The PDK used here is ASAP7 with modified .lib files: the timing, capacitance and power values were changed, while the .lef, .gds and wire RC files are unchanged. All results below are for the modified .lib, and differ from what the original PDK gives.

### config.mk
export PLATFORM = asap7
export DESIGN_NAME = bcd3_to_bin_flat
export DESIGN_NICKNAME = d
export VERILOG_FILES = /design/src/rtl/bcd3_to_bin_if.sv /design/src/rtl/bcd3_to_bin.sv /design/src/flat_wrapper.sv
export SDC_FILE = /design/constraint.sdc
export NUM_CORES = 1
export LEC_CHECK = 0
export BUFFER_PORTS_ARGS = -buffer_cell BUFx3_ASAP7_75t_R
export CORE_ASPECT_RATIO = 1.5
export CORE_MARGIN = 0.5
export CORE_UTILIZATION = 27
export CORNER = TC
export CTS_BUF_LIST = BUFx2_ASAP7_75t_R BUFx4_ASAP7_75t_R BUFx8_ASAP7_75t_R
export DETAILED_ROUTE_END_ITERATION = 7
export GPL_ROUTABILITY_DRIVEN = 0
export SLEW_MARGIN = 25
export SYNTH_ARGS = -nofsm -noshare
export SYNTH_HDL_FRONTEND = slang
export SYNTH_SLANG_ARGS = --single-unit
export TC_NLDM_LIB_FILES = /design/modified/asap7sc7p5t_AO_RVT_TT_nldm_211120.lib /design/modified/asap7sc7p5t_INVBUF_RVT_TT_nldm_220122.lib /design/modified/asap7sc7p5t_OA_RVT_TT_nldm_211120.lib /design/modified/asap7sc7p5t_SIMPLE_RVT_TT_nldm_211120.lib /design/modified/asap7sc7p5t_SEQ_RVT_TT_nldm_220123.lib
### constraint.sdc
# times in ps, capacitances in fF
create_clock -name clk -period 639 [get_ports clk]
set_input_delay 159.75 -clock clk [delete_from_list [all_inputs] [get_ports clk]]
set_output_delay 159.75 -clock clk [all_outputs]
set_load 1 [all_outputs]
### src/rtl/bcd3_to_bin_if.sv
`default_nettype none
// ============================================================================
// Module   : bcd3_to_bin_if
// Purpose  : Start/busy/done handshake bundle for the 3-digit BCD decoder.
// Revision : 1.0  initial release
// ============================================================================
interface bcd3_to_bin_if;
    logic        start;
    logic [11:0] bcd_in;
    logic        busy;
    logic        done;
    logic [9:0]  bin_out;
    logic        err;

    modport master (
        output start,
        output bcd_in,
        input  busy,
        input  done,
        input  bin_out,
        input  err
    );

    modport slave (
        input  start,
        input  bcd_in,
        output busy,
        output done,
        output bin_out,
        output err
    );
endinterface
`default_nettype wire

### src/rtl/bcd3_to_bin.sv
`default_nettype none
// ============================================================================
// Module   : bcd3_to_bin
// Purpose  : Sequential 3-digit BCD to 10-bit binary, reverse double-dabble.
// Revision : 1.0  initial release
// ============================================================================
module bcd3_to_bin (
    input  wire            clk,
    input  wire            rst,
    bcd3_to_bin_if.slave   bus
);

    typedef enum logic [1:0] {
        IDLE  = 2'd0,
        SHIFT = 2'd1,
        DONE  = 2'd2
    } state_t;

    localparam logic [3:0] LAST_COUNT = 4'd9;

    state_t      state;
    logic [11:0] bcd_reg;
    logic [9:0]  bin_reg;
    logic [3:0]  count;
    logic        busy;
    logic        done;
    logic [9:0]  bin_out;
    logic        err;

    logic [21:0] shifted;
    logic [11:0] shifted_bcd;
    logic [9:0]  shifted_bin;
    logic [11:0] adjusted_bcd;
    logic        bad_digit;

    function automatic logic [3:0] adjust_digit(input logic [3:0] d);
        return (d >= 4'd8) ? (d - 4'd3) : d;
    endfunction

    always_comb begin
        shifted      = {bcd_reg, bin_reg} >> 1;
        shifted_bcd  = shifted[21:10];
        shifted_bin  = shifted[9:0];
        adjusted_bcd = {adjust_digit(shifted_bcd[11:8]),
                        adjust_digit(shifted_bcd[7:4]),
                        adjust_digit(shifted_bcd[3:0])};
        bad_digit    = (bus.bcd_in[11:8] > 4'd9) ||
                       (bus.bcd_in[7:4]  > 4'd9) ||
                       (bus.bcd_in[3:0]  > 4'd9);
    end

    always_ff @(posedge clk or posedge rst) begin
        if (rst) begin
            state   <= IDLE;
            bcd_reg <= 12'd0;
            bin_reg <= 10'd0;
            count   <= 4'd0;
            busy    <= 1'b0;
            done    <= 1'b0;
            bin_out <= 10'd0;
            err     <= 1'b0;
        end else begin
            done <= 1'b0;
            case (state)
                // The edge that closes the done cycle also accepts a new
                // request, giving back-to-back conversions every 11 cycles.
                IDLE, DONE: begin
                    busy  <= 1'b0;
                    state <= IDLE;
                    if (bus.start) begin
                        bcd_reg <= bus.bcd_in;
                        bin_reg <= 10'd0;
                        count   <= 4'd0;
                        err     <= 1'b0;
                        if (bad_digit) begin
                            err     <= 1'b1;
                            bin_out <= 10'd0;
                            done    <= 1'b1;
                            state   <= DONE;
                        end else begin
                            busy  <= 1'b1;
                            state <= SHIFT;
                        end
                    end
                end
                SHIFT: begin
                    bcd_reg <= adjusted_bcd;
                    bin_reg <= shifted_bin;
                    count   <= count + 4'd1;
                    if (count == LAST_COUNT) begin
                        bin_out <= shifted_bin;
                        busy    <= 1'b0;
                        done    <= 1'b1;
                        state   <= DONE;
                    end
                end
                default: begin
                    busy  <= 1'b0;
                    state <= IDLE;
                end
            endcase
        end
    end

    assign bus.busy    = busy;
    assign bus.done    = done;
    assign bus.bin_out = bin_out;
    assign bus.err     = err;

endmodule
`default_nettype wire

### src/flat_wrapper.sv
// flat-port wrapper written by rule: the top's interface ports become plain ports
module bcd3_to_bin_flat 
  (clk, rst, bus_start, bus_bcd_in, bus_busy, bus_done, bus_bin_out, bus_err);
  bcd3_to_bin_if bus_i ();
  input  wire clk;
  input  wire rst;
  input wire logic [$bits(bus_i.start)-1:0] bus_start;
  input wire logic [$bits(bus_i.bcd_in)-1:0] bus_bcd_in;
  output wire logic [$bits(bus_i.busy)-1:0] bus_busy;
  output wire logic [$bits(bus_i.done)-1:0] bus_done;
  output wire logic [$bits(bus_i.bin_out)-1:0] bus_bin_out;
  output wire logic [$bits(bus_i.err)-1:0] bus_err;
  assign bus_i.start = bus_start;
  assign bus_i.bcd_in = bus_bcd_in;
  assign bus_busy = bus_i.busy;
  assign bus_done = bus_i.done;
  assign bus_bin_out = bus_i.bin_out;
  assign bus_err = bus_i.err;
  bcd3_to_bin u_core (.clk(clk), .rst(rst), .bus(bus_i));
endmodule
### asap7_excerpts/config.mk
# Excerpt of asap7/config.mk
# The design's config.mk overrides what is set with ?=.
export DONT_USE_CELLS          = *x1p*_ASAP7* *xp*_ASAP7*
export DONT_USE_CELLS          += SDF* ICG*
export IO_PLACER_H             ?= M4
export IO_PLACER_V             ?= M5
export MIN_ROUTING_LAYER       ?= M2
export MIN_CLK_ROUTING_LAYER   ?= M4
export MAX_ROUTING_LAYER       ?= M7
### asap7_excerpts/tech.lef
# Excerpt of asap7/lef/asap7_tech_1x_201209.lef
LAYER M1
  TYPE ROUTING ;
  DIRECTION VERTICAL ;
  PITCH 0.036 ;
  WIDTH 0.018 ;
END M1
LAYER M2
  TYPE ROUTING ;
  DIRECTION HORIZONTAL ;
  WIDTH 0.018 ;
  PITCH 0.045 0.036 ;
END M2
LAYER M3
  TYPE ROUTING ;
  DIRECTION VERTICAL ;
  PITCH 0.036 ;
  WIDTH 0.018 ;
END M3
LAYER M4
  TYPE ROUTING ;
  DIRECTION HORIZONTAL ;
  PITCH 0.048 ;
  WIDTH 0.024 ;
END M4
LAYER M5
  TYPE ROUTING ;
  DIRECTION VERTICAL ;
  PITCH 0.048 ;
  WIDTH 0.024 ;
END M5
LAYER M6
  TYPE ROUTING ;
  DIRECTION HORIZONTAL ;
  PITCH 0.064 ;
  WIDTH 0.032 ;
END M6
LAYER M7
  TYPE ROUTING ;
  DIRECTION VERTICAL ;
  PITCH 0.064 ;
  WIDTH 0.032 ;
  TYPE ROUTING ;
  DIRECTION VERTICAL ;
END M7
# Excerpt of asap7/lef/asap7sc7p5t_28_R_1x_220121a.lef
SITE asap7sc7p5t
  CLASS CORE ;
  SIZE 0.054 BY 0.270 ;
END asap7sc7p5t
### asap7_excerpts/setRC.tcl
# Excerpt of asap7/setRC.tcl
# Resistance in kohm and capacitance in fF, per um of wire. Final timing uses extracted values instead.
set_layer_rc -layer M2 -resistance 4.62311E-02 -capacitance 1.84542E-01
set_layer_rc -layer M3 -resistance 3.63251E-02 -capacitance 1.53955E-01
set_layer_rc -layer M4 -resistance 2.03083E-02 -capacitance 1.89434E-01
set_layer_rc -layer M5 -resistance 1.93005E-02 -capacitance 1.71593E-01
set_layer_rc -layer M6 -resistance 1.18619E-02 -capacitance 1.76146E-01
set_layer_rc -layer M7 -resistance 1.25311E-02 -capacitance 1.47030E-01
set_wire_rc -signal -resistance 3.23151E-02 -capacitance 1.73323E-01
set_wire_rc -clock -resistance 5.13971E-02 -capacitance 1.44549E-01
### asap7_excerpts/modified/cells.lib
/* modified .lib: these are not the original PDK's values */
/* An excerpt, not the whole library; the values are the modified ones that the flow read. Cells:
   for some kinds of gate, the type with the most total area after synthesis of run 1. Some cells of
   the worst setup path after layout of run 1 are included. Some of that path's arcs have their
   delay table, with only the index points near the path's slews and loads. Of an arc's conditions,
   only those that set its delay on the path are kept. Further tables are examples, with their first
   few index points only. Units and nominal conditions, the same in each file, are given once. Other
   cells, attributes and tables are omitted. */
/* /design/modified/asap7sc7p5t_AO_RVT_TT_nldm_211120.lib (modified) */
library (asap7sc7p5t_AO_RVT_TT_nldm_211120) {
  delay_model : table_lookup;
  capacitive_load_unit (1,ff);
  leakage_power_unit : "1pW";
  time_unit : "1ps";
  voltage_unit : "1V";
  nom_voltage : 0.7;
  lu_table_template (delay_template_7x7_x1) {
    variable_1 : input_net_transition;
    variable_2 : total_output_net_capacitance;
  }
  cell (AOI21x1_ASAP7_75t_R) {
    area : 0.11664;
    leakage_power () {
      value : 299.623;
    }
    pin (Y) {
      direction : output;
      function : "(!A1 * !B) + (!A2 * !B)";
    }
    pin (A1) {
      direction : input;
      capacitance : 1.69103;
      rise_capacitance : 1.67022;
      fall_capacitance : 1.69103;
    }
    pin (A2) {
      direction : input;
      capacitance : 1.4642;
      rise_capacitance : 1.4642;
      fall_capacitance : 1.46295;
    }
    pin (B) {
      direction : input;
      capacitance : 1.72424;
      rise_capacitance : 1.72424;
      fall_capacitance : 1.72125;
    }
  }
  cell (AOI221x1_ASAP7_75t_R) {
    area : 0.20412;
    pin (Y) {
      direction : output;
      function : "(!A1 * !B1 * !C) + (!A1 * !B2 * !C) + (!A2 * !B1 * !C) + (!A2 * !B2 * !C)";
      timing () {
        related_pin : "B1";
        timing_sense : negative_unate;
        timing_type : combinational;
        when : "(A1 * !A2 * B2 * !C)";
        cell_fall (delay_template_7x7_x1) {
          index_1 ("40, 80, 160");
          index_2 ("5.76, 11.52, 23.04");
          values ( \
            "56.3056, 90.4722, 158.995", \
            "70.5045, 104.729, 173.226", \
            "93.6803, 133.677, 201.932" \
          );
        }
      }
    }
    pin (A1) {
      direction : input;
      capacitance : 1.34106;
      rise_capacitance : 1.31567;
      fall_capacitance : 1.34106;
    }
    pin (A2) {
      direction : input;
      capacitance : 1.2699;
      rise_capacitance : 1.25672;
      fall_capacitance : 1.2699;
    }
    pin (B1) {
      direction : input;
      capacitance : 1.34058;
      rise_capacitance : 1.32167;
      fall_capacitance : 1.34058;
    }
    pin (B2) {
      direction : input;
      capacitance : 1.27848;
      rise_capacitance : 1.26905;
      fall_capacitance : 1.27848;
    }
    pin (C) {
      direction : input;
      capacitance : 1.32127;
      rise_capacitance : 1.32127;
      fall_capacitance : 1.32015;
    }
  }
}
/* /design/modified/asap7sc7p5t_INVBUF_RVT_TT_nldm_220122.lib (modified) */
library (asap7sc7p5t_INVBUF_RVT_TT_nldm_211120) {
  lu_table_template (delay_template_7x7_x1) {
    variable_1 : input_net_transition;
    variable_2 : total_output_net_capacitance;
  }
  cell (BUFx2_ASAP7_75t_R) {
    area : 0.0729;
    leakage_power () {
      value : 174.625;
    }
    pin (Y) {
      direction : output;
      function : "A";
    }
    pin (A) {
      direction : input;
      capacitance : 0.742648;
      rise_capacitance : 0.742648;
      fall_capacitance : 0.74258;
    }
  }
  cell (BUFx3_ASAP7_75t_R) {
    area : 0.08748;
    pin (Y) {
      direction : output;
      function : "A";
      timing () {
        related_pin : "A";
        timing_sense : positive_unate;
        timing_type : combinational;
        cell_rise (delay_template_7x7_x1) {
          index_1 ("5, 10");
          index_2 ("1.44, 2.88");
          values ( \
            "11.0418, 12.775", \
            "12.3178, 14.0422" \
          );
        }
      }
    }
    pin (A) {
      direction : input;
      capacitance : 0.87513;
      rise_capacitance : 0.87513;
      fall_capacitance : 0.875097;
    }
  }
  cell (INVx1_ASAP7_75t_R) {
    area : 0.04374;
    leakage_power () {
      value : 110.503;
    }
    pin (Y) {
      direction : output;
      function : "!A";
    }
    pin (A) {
      direction : input;
      capacitance : 0.650924;
      rise_capacitance : 0.650924;
      fall_capacitance : 0.650629;
    }
  }
  cell (INVx2_ASAP7_75t_R) {
    area : 0.05832;
    pin (Y) {
      direction : output;
      function : "!A";
      timing () {
        related_pin : "A";
        timing_sense : negative_unate;
        timing_type : combinational;
        cell_rise (delay_template_7x7_x1) {
          index_1 ("40, 80, 160");
          index_2 ("5.76, 11.52");
          values ( \
            "34.4859, 49.1042", \
            "47.2444, 66.7976", \
            "64.8061, 91.8616" \
          );
        }
      }
    }
    pin (A) {
      direction : input;
      capacitance : 1.25245;
      rise_capacitance : 1.25245;
      fall_capacitance : 1.25119;
    }
  }
}
/* /design/modified/asap7sc7p5t_OA_RVT_TT_nldm_211120.lib (modified) */
library (asap7sc7p5t_OA_RVT_TT_nldm_211120) {
  lu_table_template (delay_template_7x7_x1) {
    variable_1 : input_net_transition;
    variable_2 : total_output_net_capacitance;
  }
  power_lut_template (power_template_7x7_x1) {
    variable_1 : input_transition_time;
    variable_2 : total_output_net_capacitance;
  }
  cell (OAI22x1_ASAP7_75t_R) {
    area : 0.1458;
    leakage_power () {
      value : 225.208;
    }
    pin (Y) {
      direction : output;
      function : "(!A1 * !A2) + (!B1 * !B2)";
      timing () {
        related_pin : "A1";
        timing_sense : negative_unate;
        timing_type : combinational;
        cell_rise (delay_template_7x7_x1) {
          index_1 ("5, 10");
          index_2 ("0.72, 1.44");
          values ( \
            "7.63983, 9.8269", \
            "8.5615, 10.7551" \
          );
        }
      }
      internal_power () {
        related_pin : "B2";
        when : "(!A1 * A2 * !B1)";
        rise_power (power_template_7x7_x1) {
          index_1 ("5, 10, 20");
          index_2 ("0.72, 1.44, 2.88");
          values ( \
            "0.252701, 0.253253, 0.254278", \
            "0.248701, 0.248797, 0.251554", \
            "0.245331, 0.246662, 0.248378" \
          );
        }
      }
    }
    pin (A1) {
      direction : input;
      capacitance : 1.08097;
      rise_capacitance : 1.06476;
      fall_capacitance : 1.08097;
    }
    pin (A2) {
      direction : input;
      capacitance : 1.22028;
      rise_capacitance : 1.22028;
      fall_capacitance : 1.21835;
    }
    pin (B1) {
      direction : input;
      capacitance : 0.988535;
      rise_capacitance : 0.98684;
      fall_capacitance : 0.988535;
    }
    pin (B2) {
      direction : input;
      capacitance : 1.13301;
      rise_capacitance : 1.13301;
      fall_capacitance : 1.11736;
    }
  }
}
/* /design/modified/asap7sc7p5t_SIMPLE_RVT_TT_nldm_211120.lib (modified) */
library (asap7sc7p5t_SIMPLE_RVT_TT_nldm_211120) {
  lu_table_template (delay_template_7x7_x1) {
    variable_1 : input_net_transition;
    variable_2 : total_output_net_capacitance;
  }
  power_lut_template (power_template_7x7_x1) {
    variable_1 : input_transition_time;
    variable_2 : total_output_net_capacitance;
  }
  cell (AND2x2_ASAP7_75t_R) {
    area : 0.08748;
    leakage_power () {
      value : 194.722;
    }
    pin (Y) {
      direction : output;
      function : "(A * B)";
      timing () {
        related_pin : "B";
        timing_sense : positive_unate;
        timing_type : combinational;
        cell_rise (delay_template_7x7_x1) {
          index_1 ("5, 10");
          index_2 ("11.52, 23.04");
          values ( \
            "34.0532, 53.105", \
            "35.4277, 54.4202" \
          );
        }
      }
    }
    pin (A) {
      direction : input;
      capacitance : 0.488159;
      rise_capacitance : 0.488159;
      fall_capacitance : 0.474804;
    }
    pin (B) {
      direction : input;
      capacitance : 0.531585;
      rise_capacitance : 0.531285;
      fall_capacitance : 0.531585;
    }
  }
  cell (NAND2x1_ASAP7_75t_R) {
    area : 0.08748;
    leakage_power () {
      value : 188.857;
    }
    pin (Y) {
      direction : output;
      function : "(!A) + (!B)";
      timing () {
        related_pin : "A";
        timing_sense : negative_unate;
        timing_type : combinational;
        cell_rise (delay_template_7x7_x1) {
          index_1 ("5, 10");
          index_2 ("0.72, 1.44, 2.88");
          values ( \
            "6.95266, 8.93867, 12.8123", \
            "8.10197, 10.1532, 14.0139" \
          );
        }
      }
    }
    pin (A) {
      direction : input;
      capacitance : 1.17832;
      rise_capacitance : 1.17832;
      fall_capacitance : 1.13523;
    }
    pin (B) {
      direction : input;
      capacitance : 1.17849;
      rise_capacitance : 1.17672;
      fall_capacitance : 1.17849;
    }
  }
  cell (NOR2x1_ASAP7_75t_R) {
    area : 0.08748;
    leakage_power () {
      value : 109.144;
    }
    pin (Y) {
      direction : output;
      function : "(!A * !B)";
      timing () {
        related_pin : "A";
        timing_sense : negative_unate;
        timing_type : combinational;
        cell_rise (delay_template_7x7_x1) {
          index_1 ("5, 10, 20");
          index_2 ("0.72, 1.44");
          values ( \
            "6.55228, 8.53302", \
            "7.6138, 9.61018", \
            "9.2992, 11.5207" \
          );
        }
      }
    }
    pin (A) {
      direction : input;
      capacitance : 1.4019;
      rise_capacitance : 1.34924;
      fall_capacitance : 1.4019;
    }
    pin (B) {
      direction : input;
      capacitance : 1.42405;
      rise_capacitance : 1.42405;
      fall_capacitance : 1.42059;
    }
  }
  cell (OR3x1_ASAP7_75t_R) {
    area : 0.08748;
    leakage_power () {
      value : 175.84;
    }
    pin (Y) {
      direction : output;
      function : "(A) + (B) + (C)";
      timing () {
        related_pin : "A";
        timing_sense : positive_unate;
        timing_type : combinational;
        cell_rise (delay_template_7x7_x1) {
          index_1 ("5, 10");
          index_2 ("0.72, 1.44, 2.88");
          values ( \
            "9.44634, 11.6191, 15.7483", \
            "10.6361, 12.8048, 16.9405" \
          );
        }
      }
      internal_power () {
        related_pin : "C";
        rise_power (power_template_7x7_x1) {
          index_1 ("5, 10");
          index_2 ("0.72, 1.44");
          values ( \
            "0.0676189, 0.070448", \
            "0.0651258, 0.0679023" \
          );
        }
      }
    }
    pin (A) {
      direction : input;
      capacitance : 0.763047;
      rise_capacitance : 0.763047;
      fall_capacitance : 0.760341;
    }
    pin (B) {
      direction : input;
      capacitance : 0.71345;
      rise_capacitance : 0.698848;
      fall_capacitance : 0.71345;
    }
    pin (C) {
      direction : input;
      capacitance : 0.713819;
      rise_capacitance : 0.697855;
      fall_capacitance : 0.713819;
    }
  }
  cell (TIEHIx1_ASAP7_75t_R) {
    area : 0.04374;
    leakage_power () {
      value : 1.08727;
    }
    pin (H) {
      direction : output;
      function : "1";
    }
  }
  cell (XOR2x2_ASAP7_75t_R) {
    area : 0.16038;
    leakage_power () {
      value : 485.769;
    }
    pin (Y) {
      direction : output;
      function : "(A * !B) + (!A * B)";
      timing () {
        related_pin : "A";
        timing_sense : positive_unate;
        timing_type : combinational;
        when : "!B";
        cell_rise (delay_template_7x7_x1) {
          index_1 ("5, 10");
          index_2 ("1.44, 2.88");
          values ( \
            "16.1261, 18.861", \
            "16.9706, 19.7037" \
          );
        }
      }
    }
    pin (A) {
      direction : input;
      capacitance : 0.994504;
      rise_capacitance : 0.906279;
      fall_capacitance : 0.994504;
    }
    pin (B) {
      direction : input;
      capacitance : 1.04979;
      rise_capacitance : 1.04979;
      fall_capacitance : 1.04148;
    }
  }
}
/* /design/modified/asap7sc7p5t_SEQ_RVT_TT_nldm_220123.lib (modified) */
library (asap7sc7p5t_SEQ_RVT_TT_nldm_220123) {
  lu_table_template (delay_template_7x7) {
    variable_1 : input_net_transition;
    variable_2 : total_output_net_capacitance;
  }
  power_lut_template (passive_power_template_7x1) {
    variable_1 : input_transition_time;
  }
  cell (DFFASRHQNx1_ASAP7_75t_R) {
    area : 0.37908;
    leakage_power () {
      value : 427.061;
    }
    pin (QN) {
      direction : output;
      function : "IQN";
      timing () {
        related_pin : "CLK";
        timing_sense : non_unate;
        timing_type : rising_edge;
        cell_rise (delay_template_7x7) {
          index_1 ("5, 10");
          index_2 ("0.72, 1.44");
          values ( \
            "45.6445, 50.2606", \
            "47.1795, 51.7941" \
          );
        }
      }
    }
    pin (CLK) {
      direction : input;
      capacitance : 0.449012;
      rise_capacitance : 0.449012;
      fall_capacitance : 0.447263;
      internal_power () {
        when : "(!D * !RESETN * !SETN * !QN)";
        rise_power (passive_power_template_7x1) {
          index_1 ("5, 10");
          values ( \
            "0.261674, 0.258826" \
          );
        }
      }
    }
    pin (D) {
      direction : input;
      capacitance : 0.544829;
      rise_capacitance : 0.544829;
      fall_capacitance : 0.541992;
    }
    pin (RESETN) {
      direction : input;
      capacitance : 0.717596;
      rise_capacitance : 0.717596;
      fall_capacitance : 0.715204;
    }
    pin (SETN) {
      direction : input;
      capacitance : 1.04707;
      rise_capacitance : 1.04492;
      fall_capacitance : 1.04707;
    }
    ff (IQN,IQNN) {
      clear : "!SETN";
      clocked_on : "CLK";
      next_state : "!D";
      preset : "!RESETN";
    }
  }
}
The following results are with the modified .lib, not the original.
; ---- The excerpt's cells in the synthesized netlist of run 1
[synth_cell_usage]
columns = lib_cell, n, area_um2
row1 = DFFASRHQNx1, 39, 14.784
row2 = OAI22x1, 10, 1.458
row3 = OR3x1, 16, 1.400
row4 = INVx1, 22, 0.962
row5 = AOI21x1, 8, 0.933
row6 = NAND2x1, 9, 0.787
row7 = AOI221x1, 3, 0.612
row8 = BUFx2, 8, 0.583
row9 = XOR2x2, 3, 0.481
row10 = AND2x2, 4, 0.350
row11 = NOR2x1, 4, 0.350
row12 = INVx2, 2, 0.117
row13 = BUFx3, 1, 0.087
row14 = TIEHIx1, 1, 0.044
row15 = types not in the excerpt (11), 42, 4.709
row16 = total, 172, 27.658

; ---- Worst setup path after layout of run 1, arc by arc
; With extracted wires. A load is pins plus wire; the timer also models wire resistance, so a delay can differ from the table's value at that load.
[layout_launch]
kind = in2reg
input_arrival_ps = 159.8
[layout_arcs]
columns = lib_cell, arc, edges, wire_delay_in_ps, input_transition_ps, load_fF, cell_delay_ps
row1 = BUFx3, A->Y, rise->rise, 0.0, 0.2, 1.82, 10.2
row2 = AND2x2, B->Y, rise->rise, 0.0, 7.1, 21.67, 50.0
row3 = AOI221x1, B1->Y, rise->fall, 2.4, 88.1, 10.27, 99.1
row4 = INVx2, A->Y, fall->rise, 1.6, 156.5, 11.00, 87.8
[layout_capture]
t_arrival_ps = 411.7
required_time_ps = 650.7
setup_slack_ps = 239.0

The following results are with the modified .lib, not the original.
==> qor.csv, run 1 <==
metric,value,unit
Cells after Synth,172,
clk buf depth,2,
via count,1728,
# IOs,28,
GR Overflow Total,0,
WL final,447,um
Least-Margin Pin Slew,205,ps
Clock Pin Slew Worst Setup and Hold Paths,16,ps
Pleak,32.2,nW
largest net degree at the start of global routing,40,
fin crit share,62.6,%
Routed Antenna Nets,0,
Yosys warnings,1,
vias in the first global route,1670,
Worst R2R Path Depth,4,
RR Startpoint,u_core.state[0],
share of cells above drive strength 1,27.7,%
CP top delay family,compound AO/OA/AOI/OAI gates,
IO buf count,27,
Post-synth ARST share,100,%
clk sinks,39,
Hold Path End,u_core.bus.bin_out[7],
status,"complete, no violations",
setup violators final,0,
post-CTS setup repair buffer count,0,
# hold bufs at CTS,0,
CP cell instances,BUFx3 > AND2x2 > AOI221x1 > INVx2,
slowest CP cell,AOI221x1,
H-Tree Depth,2,
PostCTS Resize Cnt,0,
Synth cell types,25,
Area Growth Syn to Fin,23.8,%
DIE WIDTH,9.26,um
synthesized area,27.7,um2
DRC,0,
worst hold path type,reg -> reg,
All-Layer GR Usage,4.78,%
1st-iter DRT viols,27,
routed len/inst,1.38,um
Hold Path Stages,1,
crit-path max FO,22,
CP peak stage delay,99,ps
Max Cap Violations,0,
Slew Limit Fails,0,
TritonCTS clock tree,done,
Worst IR Drop VDD,1.32,mV
startpoint type of the worst setup path,input pin,
FF-to-FF End,u_core.bus.done,
global-route wire length before repair,760,um
full die area,124,um2
Crit. End Element,flop,
vias per cell,5.32,
initial core utilization,27.7,%
RSZ-0062 raised after global routing,no,
Root Driver,BUFx4,
flop2flop setup slack,274,ps
max reg flops,12,
Die Y,13.4,um
CP Data Arrival Time,412,ps
Buffers & Inverters on Critical Path,2,
#FFs+latches synth,39,
Slew headroom,36.1,%
f_max,2500,MHz
Ant. Diodes,0,
latest clock arrival within the worst-skew pair,41,ps
syn avg cell area,0.161,um2
DR pass1 iterations,2,
Critical Path Start,bus_start,
clock skew,2.89,ps
"Seq/Total Area, Yosys",53.5,%
crit path kind,in -> reg,
number of CTS-inserted buffers,5,
Core Area,99.7,um2
Std-Cell Rows,45,
pwr/cell area,5690,nW/um2
Nets,249,
Critical Path RT,651,ps
min Tclk post-route,400,ps
setup TNS,0,ps
hold_sp,u_core.bus.bin_out[7],
Min Hold Slack,47.5,ps
endpoints failing hold,0,
dominant synthesized flop cell,DFFASRHQNx1,
detailed placer's ending HPWL,308,um
==> worst max-delay path by stage <==
stage | endpoint | depth (start not counted)
after floorplan | u_core.count[1] | 6
after global placement | u_core.bus.done | 4
after detailed placement | u_core.bus.done | 4
after CTS | u_core.bus.done | 4
after global routing | u_core.bus.done | 4
final | u_core.bus.done | 4
==> cell usage after synthesis (2+ instances only) <==
cell type / count / share of area (%)
OAI22x1: 10 / 5.3
AND2x2: 4 / 1.3
AO221x1: 3 / 1.6
AO21x1: 5 / 1.6
AOI221x1: 3 / 2.2
INVx2: 2 / 0.42
NOR2x1: 4 / 1.3
XOR2x2: 3 / 1.7
BUFx2: 8 / 2.1
AND3x1: 2 / 0.63
DFFASRHQNx1: 39 / 53
AOI21x1: 8 / 3.4
OR3x1: 16 / 5.1
OA211x2: 7 / 3.0
NAND2x1: 9 / 2.8
INVx1: 22 / 3.5
XNOR2x2: 2 / 1.2
OAI21x1: 11 / 4.6
OA21x2: 8 / 3.0
==> layout by cell type, fill, tap and decap left out <==
master,n
NOR2x1,4
OAI21x1,11
INVx3,2
AO21x1,5
OR3x1,16
AOI21x1,8
DFFASRHQNx1,39
OA21x2,8
OAI22x1,10
AND4x2,1
OA211x2,7
BUFx3,27
AND2x2,4
AND3x1,2
OR2x2,1
XOR2x2,3
INVx2,4
NAND2x1,9
TIEHIx1,39
XNOR2x2,2
INVx1,21
AO221x1,3
AOI221x1,3
BUFx4,6
==> logic make-up after synthesis <==
| logic type | Yosys count | synth area share [%] |
|---|---|---|
| compound gates | 55 | 24.6 |
| flops | 39 | 53.5 |
| simple gates | 37 | 11.8 |
| buf+inv | 35 | 7.12 |
| xor+xnor | 5 | 2.90 |
| other cells | 1 | 0.158 |
==> power by group <==
group	internal [W]	switching (W)
Clock	0.0000181	0.0000242
Combinational	0.0000227	0.0000397
Sequential	0.0000712	0.0000190
Total	0.000112	0.0000829
==> metrics by stage <==
stage	instance area (um2)	power, W	util (%)	cells	setup WS, ps
2_1_floorplan	29.3	0.000145	-	210	335
3_3_place_gp	33.5	0.000153	33.6	317	194
5_1_grt	34.2	0.000202	34.3	325	224
4_1_cts	34.2	0.000196	34.3	325	237
6_report	34.2	0.000195	34.3	325	239
3_5_place_dp	33.5	0.000154	33.6	317	190
==> routing by layer <==
metal  track usage (%)  part of all wire, %  wire length [um]
M6                   0                    0                 0
M5                1.72                  2.2                10
M4                1.67                  5.8                26
M2                10.2                   41               182
M3                9.73                   51               228
M7                   0                    0                 0
==> layout make-up <==
cell class / instances / area [um2]
clock buffers: 6 / 0.612
clock inverters: 2 / 0.131
fillers: 495 / 65.5
inverters: 25 / 1.17
multi-input cells: 97 / 10.9
flip-flops and latches: 39 / 14.8
well taps: 90 / 2.62
tie cells: 39 / 1.71
repair buffers: 27 / 2.36
No activity file was read; power rests on OpenSTA's default activity.
==> inputs of run 2 (changes only) <==
==> constraint.sdc (replaced) <==
# times in ps, capacitances in fF
create_clock -name clk -period 415 [get_ports clk]
set_input_delay 103.75 -clock clk [delete_from_list [all_inputs] [get_ports clk]]
set_output_delay 103.75 -clock clk [all_outputs]
set_load 1 [all_outputs]
The following results are with the modified .lib, not the original.
==> qor.csv, run 2 (synthesis gave the netlist of run 1 again) <==
metric,value,unit,change
CP peak stage delay,100,ps,about the same
Ant. Diodes,0,,unchanged
share of cells above drive strength 1,28.0,%,+0.31 points
CP Data Arrival Time,376,ps,-36 ps
Least-Margin Pin Slew,203,ps,-1.73 ps
Worst IR Drop VDD,2.02,mV,+53%
DR pass1 iterations,2,,unchanged
Critical Path RT,428,ps,-223 ps
full die area,124,um2,unchanged
max reg flops,12,,unchanged
clk sinks,39,,unchanged
1st-iter DRT viols,16,,-41%
initial core utilization,27.7,%,unchanged
startpoint type of the worst setup path,flop,,
Slew Limit Fails,0,,unchanged
setup violators final,0,,unchanged
# hold bufs at CTS,0,,unchanged
global-route wire length before repair,773,um,+1.7%
status,"complete, no violations",,
pwr/cell area,8770,nW/um2,+54%
fin crit share,87.3,%,
# IOs,28,,unchanged
Routed Antenna Nets,0,,unchanged
Nets,250,,+0.40%
Root Driver,BUFx4,,
via count,1750,,+1.3%
routed len/inst,1.37,um,-0.53%
vias per cell,5.37,,+0.96%
"commonest cells after routing, fill and taps aside","DFFASRHQNx1 (39), TIEHIx1 (39), BUFx3 (28)",,
Max Cap Violations,0,,unchanged
Area Growth Syn to Fin,24.1,%,
f_max,2760,MHz,
largest net degree at the start of global routing,40,,unchanged
CP cell instances,INVx3 > AND2x2 > AOI221x1 > INVx2,,
worst hold path type,reg -> reg,,
All-Layer GR Usage,4.83,%,+0.057 points
setup TNS,0,ps,unchanged
min Tclk post-route,362,ps,
H-Tree Depth,2,,unchanged
vias in the first global route,1678,,+0.48%
Total Power,0.000301,W,+54%
DRC,0,,unchanged
DIE WIDTH,9.26,um,unchanged
crit-path max FO,13,,-41%
slowest CP cell,AOI221x1,,
Std-Cell Rows,45,,unchanged
Pleak,32.3,nW,+0.41%
clk buf depth,2,,unchanged
clock skew,2.52,ps,-0.370 ps
Die Y,13.4,um,unchanged
Slew headroom,36.6,%,+0.54 points
TritonCTS clock tree,done,,
PostCTS Resize Cnt,0,,unchanged
Core Area,99.7,um2,unchanged
Crit. End Element,flop,,
crit path kind,reg -> reg,,
latest clock arrival within the worst-skew pair,41,ps,about the same
Clock Pin Slew Worst Setup and Hold Paths,17,ps,about the same
number of CTS-inserted buffers,5,,unchanged
post-CTS setup repair buffer count,0,,unchanged
detailed placer's ending HPWL,308,um,about the same
WL final,446,um,-0.22%
endpoints failing hold,0,,unchanged
RSZ-0062 raised after global routing,no,,
IO buf count,27,,unchanged
GR Overflow Total,0,,unchanged
run 2: cell type report:
type	count	area, um2
flip-flops and latches	39	14.8
repair buffers	28	2.45
multi-input cells	97	10.9
inverters	25	1.17
clock inverters	2	0.131
fillers	506	65.4
clock buffers	6	0.612
tie cells	39	1.71
well taps	90	2.62
run 2: path summary, 6_finish.rpt:
path | start | to | slack, ps | cells past startpoint
min in group asynchronous | rst | u_core.bus.bin_out[0] | 108 | 2
worst min register to register | u_core.bus.bin_out[7] | u_core.bus.bin_out[7] | 48 | 1
worst min-delay path | u_core.bus.bin_out[7] | u_core.bus.bin_out[7] | 48 | 1
worst max-delay path | u_core.state[0] | u_core.bus.done | 53 | 4
worst max register to register | u_core.state[0] | u_core.bus.done | 53 | 4
max in group asynchronous | rst | u_core.state[0] | 271 | 2
run 2: where the power goes:
group	leakage [nW]	internal (W)	switching, W
Clock	1.19	0.0000279	0.0000381
Sequential	9.01	0.000110	0.0000286
Combinational	22.1	0.0000356	0.0000611
Total	32.3	0.000173	0.000128
run 2: layer usage:
metal / track usage (%) / routed length, um
M7: 0 / 0
M6: 0 / 0
M5: 1.58 / 9
M4: 1.57 / 28
M3: 9.41 / 228
M2: 11.1 / 179
run 2: critical path: cells and delay by family (launching register included):
family                 cells  cell delay (ps)
buffers and inverters      2              113
DFF                        1               66
AOI/OAI and AO/OA          1              100
and+or+nand+nor            1               51
run 2: per-stage QoR:
stage	instance area [um2]	hold WS (ps)	setup WS [ps]	instances	utilization (%)
6_report	34.3	47.5	52.6	326	34.4
2_1_floorplan	29.3	46.9	167	210	-
4_1_cts	34.3	48.2	51.3	326	34.4
3_5_place_dp	33.6	48.6	21.5	318	33.7
5_1_grt	34.3	49.8	37.4	326	34.4
3_3_place_gp	33.6	48.4	26.1	318	33.7
==> inputs of run 3 (changes only) <==
--- a/config.mk
+++ b/config.mk
@@ -5,6 +5,8 @@
 export SDC_FILE = /design/constraint.sdc
 export NUM_CORES = 1
 export LEC_CHECK = 0
+export ABC_AREA = 1
+export ABC_CLOCK_PERIOD_IN_PS = 415
 export BUFFER_PORTS_ARGS = -buffer_cell BUFx3_ASAP7_75t_R
 export CORE_ASPECT_RATIO = 1.5
 export CORE_MARGIN = 0.5
The following results are with the modified .lib, not the original.
==> qor.csv, run 3 <==
metric,value,unit,change
status,"complete, no violations",,
Core Area,118,um2,+18%
global-route wire length before repair,862,um,+12%
Slew headroom,33.2,%,-3.4 points
GR Util M3,9.69,%,+0.28 points
TritonCTS clock tree,done,,
Most Crowded Layer GR,M2,,
max reg flops,12,,unchanged
Root Driver,BUFx4,,
pre-CTS setup slack,119,ps,+97.1 ps
Worst IR Drop VDD,1.75,mV,-14%
worst hold path type,reg -> reg,,
number of CTS-inserted buffers,5,,unchanged
DRC,0,,unchanged
Max Cap Violations,0,,unchanged
"commonest cells after routing, fill and taps aside","DFFASRHQNx1 (39), TIEHIx1 (39), INVx1 (29)",,
PostCTS Resize Cnt,0,,unchanged
Pleak,42.9,nW,+33%
Cells after Synth,210,,+22%
Total Power,0.000348,W,+15%
RSZ-0062 raised after global routing,no,,
M4 usage,1.65,%,+0.071 points
GR Overflow Total,0,,unchanged
vias per cell,5.09,,-5.2%
Final Util,33.2,%,-1.2 points
Synth cell types,27,,+8.0%
Ant. Diodes,0,,unchanged
latest clock arrival within the worst-skew pair,41,ps,about the same
M2 WL,201,um,+12%
pwr/cell area,8880,nW/um2,+1.3%
M2 Resource Use GR,9.80,%,-1.3 points
Yosys warnings,1,,unchanged
Std-Cell Rows,49,,+8.9%
crit path kind,reg -> reg,,
# hold bufs at CTS,0,,unchanged
clk sinks,39,,unchanged
CP Data Arrival Time,330,ps,-45 ps
flop2flop setup slack,109,ps,+57 ps
Post-synth ARST share,100,%,unchanged
Area Growth Syn to Fin,19.4,%,
crit-path max FO,30,,+17
setup violators final,0,,unchanged
DR pass1 iterations,2,,unchanged
share of cells above drive strength 1,31.3,%,+3.3 points
most frequent cell after synthesis,DFFASRHQNx1,,
WL final,507,um,+14%
Nets,290,,+16%
vias in the first global route,1905,,+14%
Crit. End Element,flop,,
M4 Routed Length,27,um,-3.6%
via count,1898,,+8.5%
Setup WS post-layout,109,ps,+56.5 ps
full die area,145,um2,+17%
Critical Path RT,440,ps,+11 ps
dominant synthesized flop cell,DFFASRHQNx1,,
Die Y,14.5,um,+8.2%
Routed Antenna Nets,0,,unchanged
clock skew,2.61,ps,+0.0972 ps
synthesized area,32.8,um2,+19%
syn avg cell area,0.156,um2,-2.9%
detailed placer's ending HPWL,372,um,+21%
DIE WIDTH,10.0,um,+7.9%
f_max,3270,MHz,+18%
post-CTS setup repair buffer count,0,,unchanged
#FFs+latches synth,39,,unchanged
Yosys top cell area share,45.1,%,-8.4 points
"Seq/Total Area, Yosys",45.1,%,-8.4 points
1st-iter DRT viols,35,,+19
M3 wire len,262,um,+15%
Clock Pin Slew Worst Setup and Hold Paths,16,ps,-2 ps
min Tclk post-route,306,ps,-56.5 ps
endpoints failing hold,0,,unchanged
clk buf depth,2,,unchanged
Synth area leader,DFFASRHQNx1,,
IO buf count,27,,unchanged
"top cells by area, synth","DFFASRHQNx1 (45%), NAND2x2 (9.8%), OAI21x1 (6.8%)",,
startpoint type of the worst setup path,flop,,
routed len/inst,1.36,um,-0.65%
largest net degree at the start of global routing,40,,unchanged
initial core utilization,27.8,%,+0.083 points
All-Layer GR Usage,4.68,%,-0.15 points
H-Tree Depth,2,,unchanged
most instantiated cells after synthesis,"DFFASRHQNx1 (39), INVx1 (30), NOR2x1 (23)",,
Slew Limit Fails,0,,unchanged
fin crit share,73.7,%,-14 points
Least-Margin Pin Slew,214,ps,+11.0 ps
Fillers,575,,+14%
setup TNS,0,ps,unchanged
# IOs,28,,unchanged
==> run 3: cell types whose count changed after synthesis, moves of 8 or more <==
| cell | before | now |
|---|---|---|
| OR3x1 | 16 | 6 |
| OAI21x1 | 11 | 19 |
| NOR2x1 | 4 | 23 |
| NAND2x2 | 0 | 22 |
| NAND3x1 | 0 | 11 |
| INVx1 | 22 | 30 |
| BUFx2 | 8 | 0 |
==> run 3: path summary, 6_finish.rpt <==
kind / start / to / depth (start not counted)
min in group asynchronous: rst / u_core.bcd_reg[3] / 2
worst max register to register: u_core.state[0] / u_core.bin_reg[1] / 5
worst max-delay path: u_core.state[0] / u_core.bin_reg[1] / 5
worst min-delay path: u_core.bcd_reg[0] / u_core.bcd_reg[0] / 1
max in group asynchronous: rst / u_core.bus.bin_out[6] / 2
worst min register to register: u_core.bcd_reg[0] / u_core.bcd_reg[0] / 1
==> run 3: cell type report <==
type / count / area, um2 / share of cell area, %
inverters: 33 / 1.62 / 4.13
tie cells: 39 / 1.71 / 4.36
multi-input cells: 129 / 15.1 / 38.5
repair buffers: 28 / 2.45 / 6.25
flip-flops and latches: 39 / 14.8 / 37.8
well taps: 98 / 2.86 / 7.30
clock buffers: 6 / 0.612 / 1.56
clock inverters: 1 / 0.0583 / 0.149
==> run 3: metrics by stage <==
stage          std cells  hold slack [ps]  cell area, um2
4_1_cts              373             52.7            39.2
6_report             373             52.8            39.2
3_5_place_dp         366             52.7            38.5
5_1_grt              373             54.7            39.2
2_1_floorplan        248             50.9            34.5
3_3_place_gp         366             53.3            38.5
==> run 3: where the power goes <==
| part | switching (W) | internal [W] | leakage (nW) |
|---|---|---|---|
| clock network | 0.0000358 | 0.0000272 | 1.03 |
| registers | 0.0000307 | 0.000117 | 8.98 |
| logic | 0.0000916 | 0.0000453 | 32.9 |
| total | 0.000158 | 0.000189 | 42.9 |
==> run 3: layer usage <==
layer	vias up	share of wire (%)
M1	747	-
M2	1077	40
M3	59	52
M4	15	5.3
M5	0	3.2
M6	0	0
M7	-	0
==> run 3: critical path, cell delays in order (launching register included) <==
cell and delay, ps:
DFFASRHQNx1 77, INVx5 21, NAND2x2 59, NAND2x2 45, INVx4 44, AO21x2 29
==> run 3: logic make-up after synthesis <==
family,share of synthesized area (%)
buf+inv,8.80
simple gates,28.3
xor+xnor,1.96
flops,45.1
compound gates,15.7
other cells,0.133
